**config.mk**
```make
export PLATFORM = ihp-sg13g2
export DESIGN_NAME = mem_cache_ctrl
export DESIGN_NICKNAME = d
export VERILOG_FILES = /design/src/rtl/mem_cache_ctrl_pkg.sv /design/src/rtl/mem_cache_ctrl_cache_line_array.sv /design/src/rtl/mem_cache_ctrl.sv
export SDC_FILE = /design/constraint.sdc
export NUM_CORES = 1
export LEC_CHECK = 0
export BUFFER_PORTS_ARGS = -buffer_cell sg13g2_buf_2
export CAP_MARGIN = 25
export CORE_MARGIN = 20
export CORE_UTILIZATION = 50
export DETAILED_ROUTE_END_ITERATION = 12
export MAX_ROUTING_LAYER = Metal4
export PLACE_DENSITY = 0.78
export SKIP_CTS_REPAIR_TIMING = 1
export SYNTH_ARGS = -nofsm -noshare
export SYNTH_HDL_FRONTEND = slang
export SYNTH_SLANG_ARGS = --single-unit
```
**constraint.sdc**
```tcl
create_clock -name clk -period 5.1 [get_ports clk]
set_input_delay 1.53 -clock clk [delete_from_list [all_inputs] [get_ports clk]]
set_output_delay 1.53 -clock clk [all_outputs]
set_load 0.1 [all_outputs]
```
**src/rtl/mem_cache_ctrl_pkg.sv**
```systemverilog
`default_nettype none
// ============================================================================
// Module   : mem_cache_ctrl_pkg
// Purpose  : Shared state encoding and memory-geometry constants for the
//            direct-mapped write-through cache controller.
// Revision : 1.0  initial release
// ============================================================================
package mem_cache_ctrl_pkg;

    // Geometry shared with the main data memory
    localparam int C_ADDR_W  = 13;
    localparam int C_DATA_W  = 13;
    localparam int C_LINES   = 4;
    // Cycles to wait for mem_done before reporting an error
    localparam int C_TIMEOUT = 15;

    typedef enum logic [1:0] {
        S_IDLE   = 2'd0,
        S_MEM_RD = 2'd1,
        S_MEM_WR = 2'd2,
        S_RESP   = 2'd3
    } state_e;

endpackage : mem_cache_ctrl_pkg
`default_nettype wire

```
**src/rtl/mem_cache_ctrl_cache_line_array.sv**
```systemverilog
`default_nettype none
// ============================================================================
// Module   : cache_line_array
// Purpose  : Valid/tag/data storage for a direct-mapped cache. Combinational
//            lookup, one synchronous write/fill port, whole-array invalidate.
// Revision : 1.0  initial release
// ============================================================================
module cache_line_array #(
    parameter int LINES   = 4,
    parameter int INDEX_W = 2,
    parameter int TAG_W   = 11,
    parameter int DATA_W  = 13
) (
    input  logic               clk,
    input  logic               reset,
    input  logic [INDEX_W-1:0] lu_index_i,
    input  logic [TAG_W-1:0]   lu_tag_i,
    output logic               hit_o,
    output logic [DATA_W-1:0]  rdata_o,
    input  logic               flush_i,
    input  logic               we_i,
    input  logic [INDEX_W-1:0] wr_index_i,
    input  logic [TAG_W-1:0]   wr_tag_i,
    input  logic [DATA_W-1:0]  wr_data_i
);

    logic [LINES-1:0]  valid_q;
    logic [TAG_W-1:0]  tag_q  [LINES];
    logic [DATA_W-1:0] data_q [LINES];

    assign hit_o   = valid_q[lu_index_i] && (tag_q[lu_index_i] == lu_tag_i);
    assign rdata_o = data_q[lu_index_i];

    // Valid bits: cleared by reset or flush, set by any write to a line
    always_ff @(posedge clk) begin
        if (reset || flush_i) begin
            valid_q <= '0;
        end else if (we_i) begin
            valid_q[wr_index_i] <= 1'b1;
        end
    end

    // Tag/data storage is deliberately left uninitialised; valid gates it
    always_ff @(posedge clk) begin
        if (we_i) begin
            tag_q[wr_index_i]  <= wr_tag_i;
            data_q[wr_index_i] <= wr_data_i;
        end
    end

endmodule : cache_line_array
`default_nettype wire

```
**src/rtl/mem_cache_ctrl.sv**
```systemverilog
`default_nettype none
// ============================================================================
// Module   : mem_cache_ctrl
// Purpose  : Direct-mapped, write-through, no-write-allocate cache controller
//            in front of main memory, with a bounded wait on mem_done.
// Revision : 1.0  initial release
// ============================================================================
module mem_cache_ctrl
    import mem_cache_ctrl_pkg::*;
#(
    parameter int ADDR_W  = C_ADDR_W,
    parameter int DATA_W  = C_DATA_W,
    parameter int LINES   = C_LINES,
    parameter int TIMEOUT = C_TIMEOUT
) (
    input  logic              clk,
    input  logic              reset,
    input  logic              cpu_req_i,
    input  logic              cpu_we_i,
    input  logic [ADDR_W-1:0] cpu_addr_i,
    input  logic [DATA_W-1:0] cpu_wdata_i,
    input  logic              flush_i,
    output logic [DATA_W-1:0] cpu_rdata_o,
    output logic              cpu_ready_o,
    output logic              cpu_err_o,
    output logic [ADDR_W-1:0] mem_addr_o,
    output logic [DATA_W-1:0] mem_wdata_o,
    output logic              mem_write_o,
    output logic              mem_read_o,
    input  logic [DATA_W-1:0] mem_rdata_i,
    input  logic              mem_done_i
);

    localparam int INDEX_W = $clog2(LINES);
    localparam int TAG_W   = ADDR_W - INDEX_W;
    localparam int CNT_W   = $clog2(TIMEOUT + 1);

    state_e            state_q;
    logic [CNT_W-1:0]  cnt_q;
    logic [CNT_W-1:0]  cnt_d;
    logic              err_q;
    logic              ready_q;
    logic [DATA_W-1:0] rdata_q;
    logic [ADDR_W-1:0] maddr_q;
    logic [DATA_W-1:0] mwdata_q;
    logic              mread_q;
    logic              mwrite_q;

    logic              lu_hit;
    logic [DATA_W-1:0] lu_rdata;
    logic              arr_flush;
    logic              arr_we;
    logic [INDEX_W-1:0] arr_index;
    logic [TAG_W-1:0]  arr_tag;
    logic [DATA_W-1:0] arr_data;
    logic              new_req;
    logic              timeout_hit;

    // A request is only accepted in IDLE when no flush competes with it
    assign new_req     = (state_q == S_IDLE) && !flush_i && cpu_req_i;
    assign cnt_d       = cnt_q + 1'b1;
    assign timeout_hit = (cnt_d == CNT_W'(TIMEOUT));

    assign cpu_rdata_o = rdata_q;
    assign cpu_ready_o = ready_q;
    assign cpu_err_o   = err_q;
    assign mem_addr_o  = maddr_q;
    assign mem_wdata_o = mwdata_q;
    assign mem_read_o  = mread_q;
    assign mem_write_o = mwrite_q;

    cache_line_array #(
        .LINES   (LINES),
        .INDEX_W (INDEX_W),
        .TAG_W   (TAG_W),
        .DATA_W  (DATA_W)
    ) u_lines (
        .clk        (clk),
        .reset      (reset),
        .lu_index_i (cpu_addr_i[INDEX_W-1:0]),
        .lu_tag_i   (cpu_addr_i[ADDR_W-1:INDEX_W]),
        .hit_o      (lu_hit),
        .rdata_o    (lu_rdata),
        .flush_i    (arr_flush),
        .we_i       (arr_we),
        .wr_index_i (arr_index),
        .wr_tag_i   (arr_tag),
        .wr_data_i  (arr_data)
    );

    // Array write port: store-hit update from IDLE, or line fill on read done
    always_comb begin
        arr_flush = (state_q == S_IDLE) && flush_i;
        arr_we    = 1'b0;
        arr_index = cpu_addr_i[INDEX_W-1:0];
        arr_tag   = cpu_addr_i[ADDR_W-1:INDEX_W];
        arr_data  = cpu_wdata_i;
        if (new_req && cpu_we_i && lu_hit) begin
            arr_we = !reset;
        end else if ((state_q == S_MEM_RD) && mem_done_i) begin
            arr_we    = !reset;
            arr_index = maddr_q[INDEX_W-1:0];
            arr_tag   = maddr_q[ADDR_W-1:INDEX_W];
            arr_data  = mem_rdata_i;
        end
    end

    // Controller FSM with registered CPU and memory-side outputs
    always_ff @(posedge clk) begin
        if (reset) begin
            state_q  <= S_IDLE;
            cnt_q    <= '0;
            err_q    <= 1'b0;
            ready_q  <= 1'b0;
            rdata_q  <= '0;
            maddr_q  <= '0;
            mwdata_q <= '0;
            mread_q  <= 1'b0;
            mwrite_q <= 1'b0;
        end else begin
            ready_q <= 1'b0;
            case (state_q)
                S_IDLE: begin
                    if (new_req) begin
                        maddr_q  <= cpu_addr_i;
                        mwdata_q <= cpu_wdata_i;
                        if (cpu_we_i) begin
                            mwrite_q <= 1'b1;
                            state_q  <= S_MEM_WR;
                        end else if (lu_hit) begin
                            rdata_q <= lu_rdata;
                            ready_q <= 1'b1;
                            state_q <= S_RESP;
                        end else begin
                            mread_q <= 1'b1;
                            state_q <= S_MEM_RD;
                        end
                    end
                end
                S_MEM_RD, S_MEM_WR: begin
                    cnt_q <= cnt_d;
                    if (mem_done_i) begin
                        mread_q  <= 1'b0;
                        mwrite_q <= 1'b0;
                        ready_q  <= 1'b1;
                        if (state_q == S_MEM_RD) begin
                            rdata_q <= mem_rdata_i;
                        end
                        state_q <= S_RESP;
                    end else if (timeout_hit) begin
                        mread_q  <= 1'b0;
                        mwrite_q <= 1'b0;
                        ready_q  <= 1'b1;
                        err_q    <= 1'b1;
                        rdata_q  <= '0;
                        state_q  <= S_RESP;
                    end
                end
                default: begin
                    cnt_q   <= '0;
                    err_q   <= 1'b0;
                    state_q <= S_IDLE;
                end
            endcase
        end
    end

endmodule : mem_cache_ctrl
`default_nettype wire

```
==> results of run 1 <==
[how the worst min path moves through the flow]
stage,from,cells after the start,end,slack [ps]
after floorplan,u_lines.valid_q[0]$_SDFFE_PP0P_,2,u_lines.valid_q[0]$_SDFFE_PP0P_,260
after global placement,u_lines.valid_q[0]$_SDFFE_PP0P_,2,u_lines.valid_q[0]$_SDFFE_PP0P_,280
after detailed placement,u_lines.valid_q[3]$_SDFFE_PP0P_,2,u_lines.valid_q[3]$_SDFFE_PP0P_,290
after CTS,u_lines.valid_q[3]$_SDFFE_PP0P_,2,u_lines.valid_q[3]$_SDFFE_PP0P_,290
after global routing,cpu_err_o$_SDFFE_PP0P_,2,cpu_err_o$_SDFFE_PP0P_,310
final,u_lines.valid_q[3]$_SDFFE_PP0P_,2,u_lines.valid_q[3]$_SDFFE_PP0P_,290
[power groups by stage]
stage          Clock [mW]  Combinational, mW  Sequential [mW]
6_report             1.34              0.387             1.86
5_1_grt              1.41              0.419             1.87
4_1_cts              1.35              0.388             1.86
3_5_place_dp            0              0.384             1.87
3_3_place_gp            0              0.380             1.86
2_1_floorplan           0              0.247             1.91
[per-layer routing]
metal   wire length, µm  vias up
Metal2            13400     2363
Metal1                -     2753
Metal3            11200       79
Metal5                0        -
Metal4              435        0
[placed cells by master, fill, tap and decap left out, types with 18 or more instances in the layout]
cell,instances
dfrbpq_1,149
tiehi,149
mux2_1,135
buf_2,87
nand2_1,84
buf_1,51
a21oi_1,38
buf_8,33
nor2b_1,21
inv_1,19
o21ai_1,18
[stage by stage]
stage	instance area [µm²]	instances	worst slack, ps	hold slack, ps
after CTS	16700	913	1630	292
after global routing	16700	913	1450	307
after detailed placement	15100	853	1260	285
after floorplan	14800	764	2240	265
final	16700	913	1640	292
after global placement	15100	853	1350	278
[kinds of logic after synthesis]
logic type                Yosys count
and+or+nand+nor                   157
muxes                             152
DFF                               149
AOI/OAI and AO/OA                  83
buffers and inverters              57
xor gates and xnor gates           17
other                               1
[worst max-delay path: cells and delay by family]
kind            cells  cell delay (ps)
compound gates      1              310
xor+xnor            1              110
buf+inv             5             1040
mux                 3              560
simple gates        2              150
[registers in the layout, indices dropped and copies added, names as in the netlist]
signal and cells:
mem_addr_o 13, cpu_rdata_o 13, cpu_err_o 1, u_lines.tag_q 44, mem_write_o 1, cpu_ready_o 1
state_q 2, cnt_q 4, mem_wdata_o 13, u_lines.data_q 52, mem_read_o 1, u_lines.valid_q 4
[layout make-up]
type                    instances  area (µm²)  share of cell area
repair buffers                138        1160              0.0695
multi-input cells             409        5530               0.332
tie cells                     149        1080              0.0648
flip-flops and latches        149        7300               0.438
clock inverters                11        59.9             0.00359
clock buffers                  49        1500              0.0902
inverters                       8        43.5             0.00261
==> results.cfg, run 1 <==
[status]
status = complete, but fails checks
failed_checks = max-fanout violations

[worst_setup_path]
crit_required_ps = 5350
crit_path_end = u_lines.data_q[1][6]$_DFFE_PP_
crit_type = input port to flip-flop
cp_slowest_cell = a22oi_1
critical_path_arrival_ps = 3710
rr_worst_depth = 8
critPathLaunch = cpu_addr_i[1]
cp_max_fo = 8
cp-end-kind = flip-flop
worstSetupStartpointType = input port
path_cells = buf_2 -> buf_1 -> buf_1 -> mux2_1 -> xnor2_1 -> mux2_1 -> nand3_1 -> nor4_2 -> a22oi_1 -> buf_1 -> buf_1 -> mux2_1
cpPeakStageDelay_ps = 310
rr_endpoint = u_lines.data_q[2][11]$_DFFE_PP_
cp_common_cell = buf_1
r2r_slack_ps = 3110
r2r-start = state_q[0]$_SDFFE_PP0P_

[run]
drv_cap = 0

[floorplan]
core_area_mm2 = 0.0269
ios = 88
die_width_um = 206
start_util = 0.511
rows = 43
die_h_um = 206
dieArea_mm2 = 0.0424
n_tap_cell = 0

[timing]
fin_setup_tns_ps = 0
tightest_slew_ps = 418
setup_viol = 0
min_period_ps = 3460
finClkSkew_ps = 7.06
post-route-period-util = 0.679
max_freq_mhz = 289
slew_headroom = 0.833
report.final.slew_viol_count = 0
drv_fanout = 1
rsz0062_at_grt = false
hold_viol_final = 0

[cells_and_area]
layout.nets = 949
diodes = 0
fin_util = 0.620
n_fill_cell = 1310
drive_gt1_frac = 0.156
syn2layout_area_growth_pct = 21.3

[logic_synthesis]
synth_most_common_cell = dfrbpq_1
ys_top_cells_by_count = 149 x dfrbpq_1, 135 x mux2_1, 84 x nand2_1
syn_inst = 616
synth-compound-area-share = 0.0633
synth.yosys.seq_area_share = 0.531
synthFlopType = dfrbpq_1
yosysTopAreaCell = dfrbpq_1
syn_area_mm2 = 0.0138
muxShareOfSynthArea = 0.225
synth_area_leaders = dfrbpq_1 53%, mux2_1 18%, mux4_1 4.7%
synth-simple-area-share = 0.0958
yosysTopAreaCellShare = 0.531
synth_xor_area_frac = 0.0179
synth_comb_area_leader = multiplexers
post_synth.cell_area_avg_um2 = 22.3
synth.distinct_cells = 33
ys_seq_elements = 149
yosysWarnings = 1

[global_routing]
use_metal4 = 0.00148
grt_util_metal3 = 0.128
grt_most_used_layer = Metal2
grt_pass1_wl_um = 38300
overflow = 0
antenna_found_initial = 0
globalRoutemetal2Util = 0.198
grt_max_degree = 17
grt_pass1_vias = 5608
grt_use_total = 0.111

[clock_network]
clock_path_buffers = 3
numCtsBuffers = 49
clockRootBuffer = buf_8
clock_latency_ps = 370
tritoncts = built
htreeDepth = 5
path_clk_slew_ps = 30
cts_sinks = 149

[routing]
first_iter_violations = 247
first_pass_iters = 4
routedWlPerCell_um = 27.4
via_per_inst = 5.69
ant_nets = 0
wl_um = 25000
drc = 0
vias = 5195

[hold_path]
hold_class = flip-flop to flip-flop

[pwr]
p_leak_nw = 757
power_frac_seq = 0.518
total_power_mw = 3.58
power_density_mw_per_mm2 = 215
clkPwrFrac = 0.374
swShare = 0.189
pwr-share-comb = 0.108
netSwitchingPower_mw = 0.676
vdd_drop_max_mv = 2.87
internal-power_mw = 2.91

[place]
place_congestion = 0.613
portBuffers = 87
dp_hpwl_um = 19500
Power figures use the tool's default switching activity.
==> inputs of run 2 (changes only) <==
PLACE_DENSITY = 0.81   (was 0.78)
clock period = 3.1 ns   (was 5.1 ns; I/O delays follow)
==> results.cfg, run 2 (synthesis gave the netlist of run 1 again) <==
[status]
status = complete, but fails checks
failed_checks = max-fanout violations

[routing]
wl_metal2_um = 14400
vias = 5309
drc = 0
routedWlPerCell_um = 28.5
via_per_inst = 5.77
first_iter_violations = 235
top_layer = Metal4
wl_metal4_um = 470
ant_nets = 0
first_pass_iters = 4
wl_um = 26200
wl_metal3_um = 11300

[timing]
max_freq_mhz = 412
min_period_ps = 2430
post-route-period-util = 0.782
report.final.slew_viol_count = 0
fin_setup_tns_ps = 0
setup_viol = 0
hold_ws_ps = 283
rsz0062_at_grt = false
slew_headroom = 0.860
hold_viol_final = 0
tightest_slew_ps = 352
drv_fanout = 1
finClkSkew_ps = 5.93

[clock_network]
tritoncts = built
clock_latency_ps = 370
clockRootBuffer = buf_8
path_clk_slew_ps = 30
htreeDepth = 5
clock_path_buffers = 3
cts_sinks = 149
numCtsBuffers = 49

[pwr]
power_density_mw_per_mm2 = 354
p_leak_nw = 756
vdd_drop_max_mv = 4.83

[global_routing]
grt_max_degree = 17
overflow = 0
grt_use_total = 0.117
grt_pass1_wl_um = 40200
antenna_found_initial = 0
grt_pass1_vias = 5734

[cells_and_area]
instances_no_fill = 920
n_fill_cell = 1294
layout_common_cells = 149 x dfrbpq_1, 149 x tiehi, 135 x mux2_1
fin_util = 0.622
syn2layout_area_growth_pct = 21.7
layout.nets = 956
drive_gt1_frac = 0.154
top_register = u_lines.data_q
reg.largest.list = u_lines.data_q (52), u_lines.tag_q (44)
diodes = 0
largest_register_ffs = 52

[place]
dp.cells = 860
portBuffers = 87
place_congestion = 0.595
dp_hpwl_um = 19700

[floorplan]
rows = 43
core_area_mm2 = 0.0269
ios = 88
die_width_um = 206
dieArea_mm2 = 0.0424
die_h_um = 206
n_tap_cell = 0
start_util = 0.511

[worst_setup_path]
worstSetupStartpointType = input port
r2r_slack_ps = 1190
cp-end-kind = flip-flop
crit_type = input port to flip-flop
crit_required_ps = 3340
cp_max_fo = 8
critical_path_arrival_ps = 2670

[hold_path]
hold_class = flip-flop to flip-flop

[run]
drv_cap = 0
==> run 2: cell count changes in the layout (fill, tap and decap cells not counted) <==
cell	change
buf_1	+7
==> run 2: final timing paths <==
path	endpoint	cells after the start	start
max	u_lines.data_q[1][8]$_DFFE_PP_	10	cpu_addr_i[1]
min	cpu_err_o$_SDFFE_PP0P_	2	cpu_err_o$_SDFFE_PP0P_
max reg2reg	u_lines.data_q[1][8]$_DFFE_PP_	9	state_q[1]$_SDFFE_PP0P_
min reg2reg	cpu_err_o$_SDFFE_PP0P_	2	cpu_err_o$_SDFFE_PP0P_
==> run 2: power by group <==
group          internal (mW)  switching [mW]
clock network           1.54           0.677
logic                  0.288           0.358
registers               2.96          0.0969
==> run 2: stage by stage <==
stage               worst slack [ps]  area [µm²]  power [mW]
floorplan                        844       14800        3.55
global placement                 329       15200        3.69
detailed placement               313       15200        3.71
CTS                              685       16700        5.93
global route                     546       16700        6.09
finish                           675       16700        5.92
==> run 2: routing by layer <==
metal   vias up  GRT usage
Metal5        -          -
Metal4        0   0.000106
Metal3       89      0.129
Metal2     2447      0.219
Metal1     2773          -
==> run 2: cell type report <==
class | instances | area, µm² | area share
tie | 149 | 1080 | 0.0646
inverter | 8 | 43.5 | 0.00260
clock buffer | 49 | 1500 | 0.0899
clock inverter | 11 | 59.9 | 0.00358
multi-input combinational | 409 | 5530 | 0.331
timing repair buffer | 145 | 1210 | 0.0723
sequential | 149 | 7300 | 0.436
==> run 2: worst max-delay path, stage by stage <==
cell and delay (ps):
buf_2 70, buf_1 210, mux2_1 230, xnor2_1 110, mux2_1 160, nand3_1 160
nor4_2 150, a22oi_1 170, buf_1 260, mux2_1 210
==> inputs of run 3 (changes only) <==
ABC_AREA = 1   (was default)
PLACE_DENSITY = 0.78   (was 0.81)
clock period = 2.29 ns   (was 3.1 ns; I/O delays follow)
==> results.cfg, run 3 <==
[status]
status = complete, but fails checks
failed_checks = max-fanout violations

[worst_setup_path]
critical_path_arrival_ps = 2270
crit_required_ps = 2540
worstSetupStartpointType = input port
cp_max_fo = 8
crit_type = input port to flip-flop
rr_worst_depth = 9
cp-end-kind = flip-flop

[global_routing]
grt_use_total = 0.133
antenna_found_initial = 0
grt_pass1_vias = 7859
grt_pass1_wl_um = 52700
overflow = 0
grt_max_degree = 17

[logic_synthesis]
ys_top_cells_by_count = 167 x nand2_1, 154 x nand2_2, 149 x dfrbpq_1
yosysWarnings = 1
synth_most_common_cell = nand2_1
yosysTopAreaCellShare = 0.470
synth.yosys.seq_area_share = 0.470
post_synth.cell_area_avg_um2 = 15.8
syn_inst = 981
yosysTopAreaCell = dfrbpq_1
synth_area_leaders = dfrbpq_1 47%, nand2_2 11%, nand2_1 7.8%
ys_seq_elements = 149
synth.distinct_cells = 33
synthFlopType = dfrbpq_1
syn_area_mm2 = 0.0155

[timing]
post-route-period-util = 0.880
setup_viol = 0
max_freq_mhz = 496
drv_fanout = 1
rsz0062_at_grt = false
hold_viol_final = 0
report.final.slew_viol_count = 0
min_period_ps = 2020
tightest_slew_ps = 365
setup_slack_ps = 274
finClkSkew_ps = 7.00
slew_headroom = 0.855

[clock_network]
path_clk_slew_ps = 30
clock_latency_ps = 370
clock_path_buffers = 3
tritoncts = built
clockRootBuffer = buf_8
numCtsBuffers = 49
htreeDepth = 5
cts_sinks = 149

[pwr]
pwr-share-comb = 0.161
netSwitchingPower_mw = 2.14
p_leak_nw = 816
power_density_mw_per_mm2 = 478
clkPwrFrac = 0.332
power_frac_seq = 0.508
swShare = 0.235
internal-power_mw = 6.96
total_power_mw = 9.10
vdd_drop_max_mv = 11.7

[hold_path]
hold_class = flip-flop to flip-flop
hold_depth = 2

[routing]
wl_metal3_um = 15400
routedWlPerCell_um = 25.0
via_per_inst = 5.79
wl_metal2_um = 16600
wl_metal4_um = 1270
ant_nets = 0
wl_um = 33200
first_pass_iters = 4
vias = 7700
drc = 0
first_iter_violations = 377

[cells_and_area]
multiInputGateArea_mm2 = 0.00662
finalInstanceArea_mm2 = 0.0190
drive_gt1_frac = 0.270
layout.nets = 1367
largest_register_ffs = 52
seq_area_mm2 = 0.00730
top_register = u_lines.data_q
fin_util = 0.637
final_common_cell = nand2_1
diodes = 0
layout_common_cells = 167 x nand2_1, 154 x nand2_2, 149 x dfrbpq_1, 149 x tiehi, 111 x buf_2
n_fill_cell = 1475
reg.largest.list = u_lines.data_q (52), u_lines.tag_q (44)
syn2layout_area_growth_pct = 22.6

[floorplan]
die_h_um = 216
die_width_um = 216
start_util = 0.519
rows = 45
ios = 88
n_tap_cell = 0
core_area_mm2 = 0.0299
dieArea_mm2 = 0.0467

[place]
dp_hpwl_um = 25300
portBuffers = 87
placed_cell_area_mm2 = 0.0175
dp_slack_ps = -48.9
place_congestion = 0.708

[run]
drv_cap = 0
[run 3: power by group through the flow]
stage	sequential [mW]	combinational [mW]	clock [mW]
2_1_floorplan	4.82	0.861	0
3_3_place_gp	4.62	1.40	0
3_5_place_dp	4.64	1.44	0
4_1_cts	4.61	1.45	3.03
5_1_grt	4.66	1.60	3.16
6_report	4.62	1.46	3.02
[run 3: cells by family after synthesis]
kind of cell	Yosys count	share of synthesized area
xor gates and xnor gates	3	0.00281
and+or+nand+nor	540	0.322
buffers and inverters	125	0.103
DFF	149	0.470
other	1	0.000468
AOI/OAI and AO/OA	163	0.102
[run 3: layout make-up]
| cell class | instances | area share |
|---|---|---|
| tie | 149 | 0.0568 |
| clock buffer | 49 | 0.0791 |
| multi-input combinational | 706 | 0.348 |
| sequential | 149 | 0.384 |
| timing repair buffer | 224 | 0.114 |
| clock inverter | 11 | 0.00315 |
| inverter | 43 | 0.0150 |
[run 3: final timing paths]
| check | from | slack (ps) | endpoint |
|---|---|---|---|
| setup reg to reg | state_q[0]$_SDFFE_PP0P_ | 600 | u_lines.tag_q[1][5]$_DFFE_PP_ |
| hold / removal | u_lines.data_q[2][3]$_DFFE_PP_ | 280 | u_lines.data_q[2][3]$_DFFE_PP_ |
| setup / recovery | cpu_addr_i[0] | 270 | u_lines.data_q[1][6]$_DFFE_PP_ |
| hold reg to reg | u_lines.data_q[2][3]$_DFFE_PP_ | 280 | u_lines.data_q[2][3]$_DFFE_PP_ |
[run 3: worst max-delay path: stages]
cell and delay, ps:
buf_2 130, buf_1 200, nand2_1 90, nand3_1 70
nand2_2 50, nand2_1 40, nand2_1 40, nor2b_1 80
nand2_1 80, nor2_2 70, nand3_1 70, nand2_1 100
buf_8 120, buf_8 80, buf_1 130, nand4_1 160
nand2_2 70
[run 3: layer usage]
metal   part of all wire  global-route usage
Metal2              0.50               0.229
Metal3              0.46               0.157
Metal5                 0                   -
Metal4             0.038             0.00467
[run 3: metrics by stage]
step / hold WS (ps) / TNS, ps / instances
2_1_floorplan: 266 / 0 / 1129
3_3_place_gp: 274 / -185 / 1271
3_5_place_dp: 276 / -2000 / 1271
4_1_cts: 283 / 0 / 1331
5_1_grt: 294 / 0 / 1331
6_report: 285 / 0 / 1331
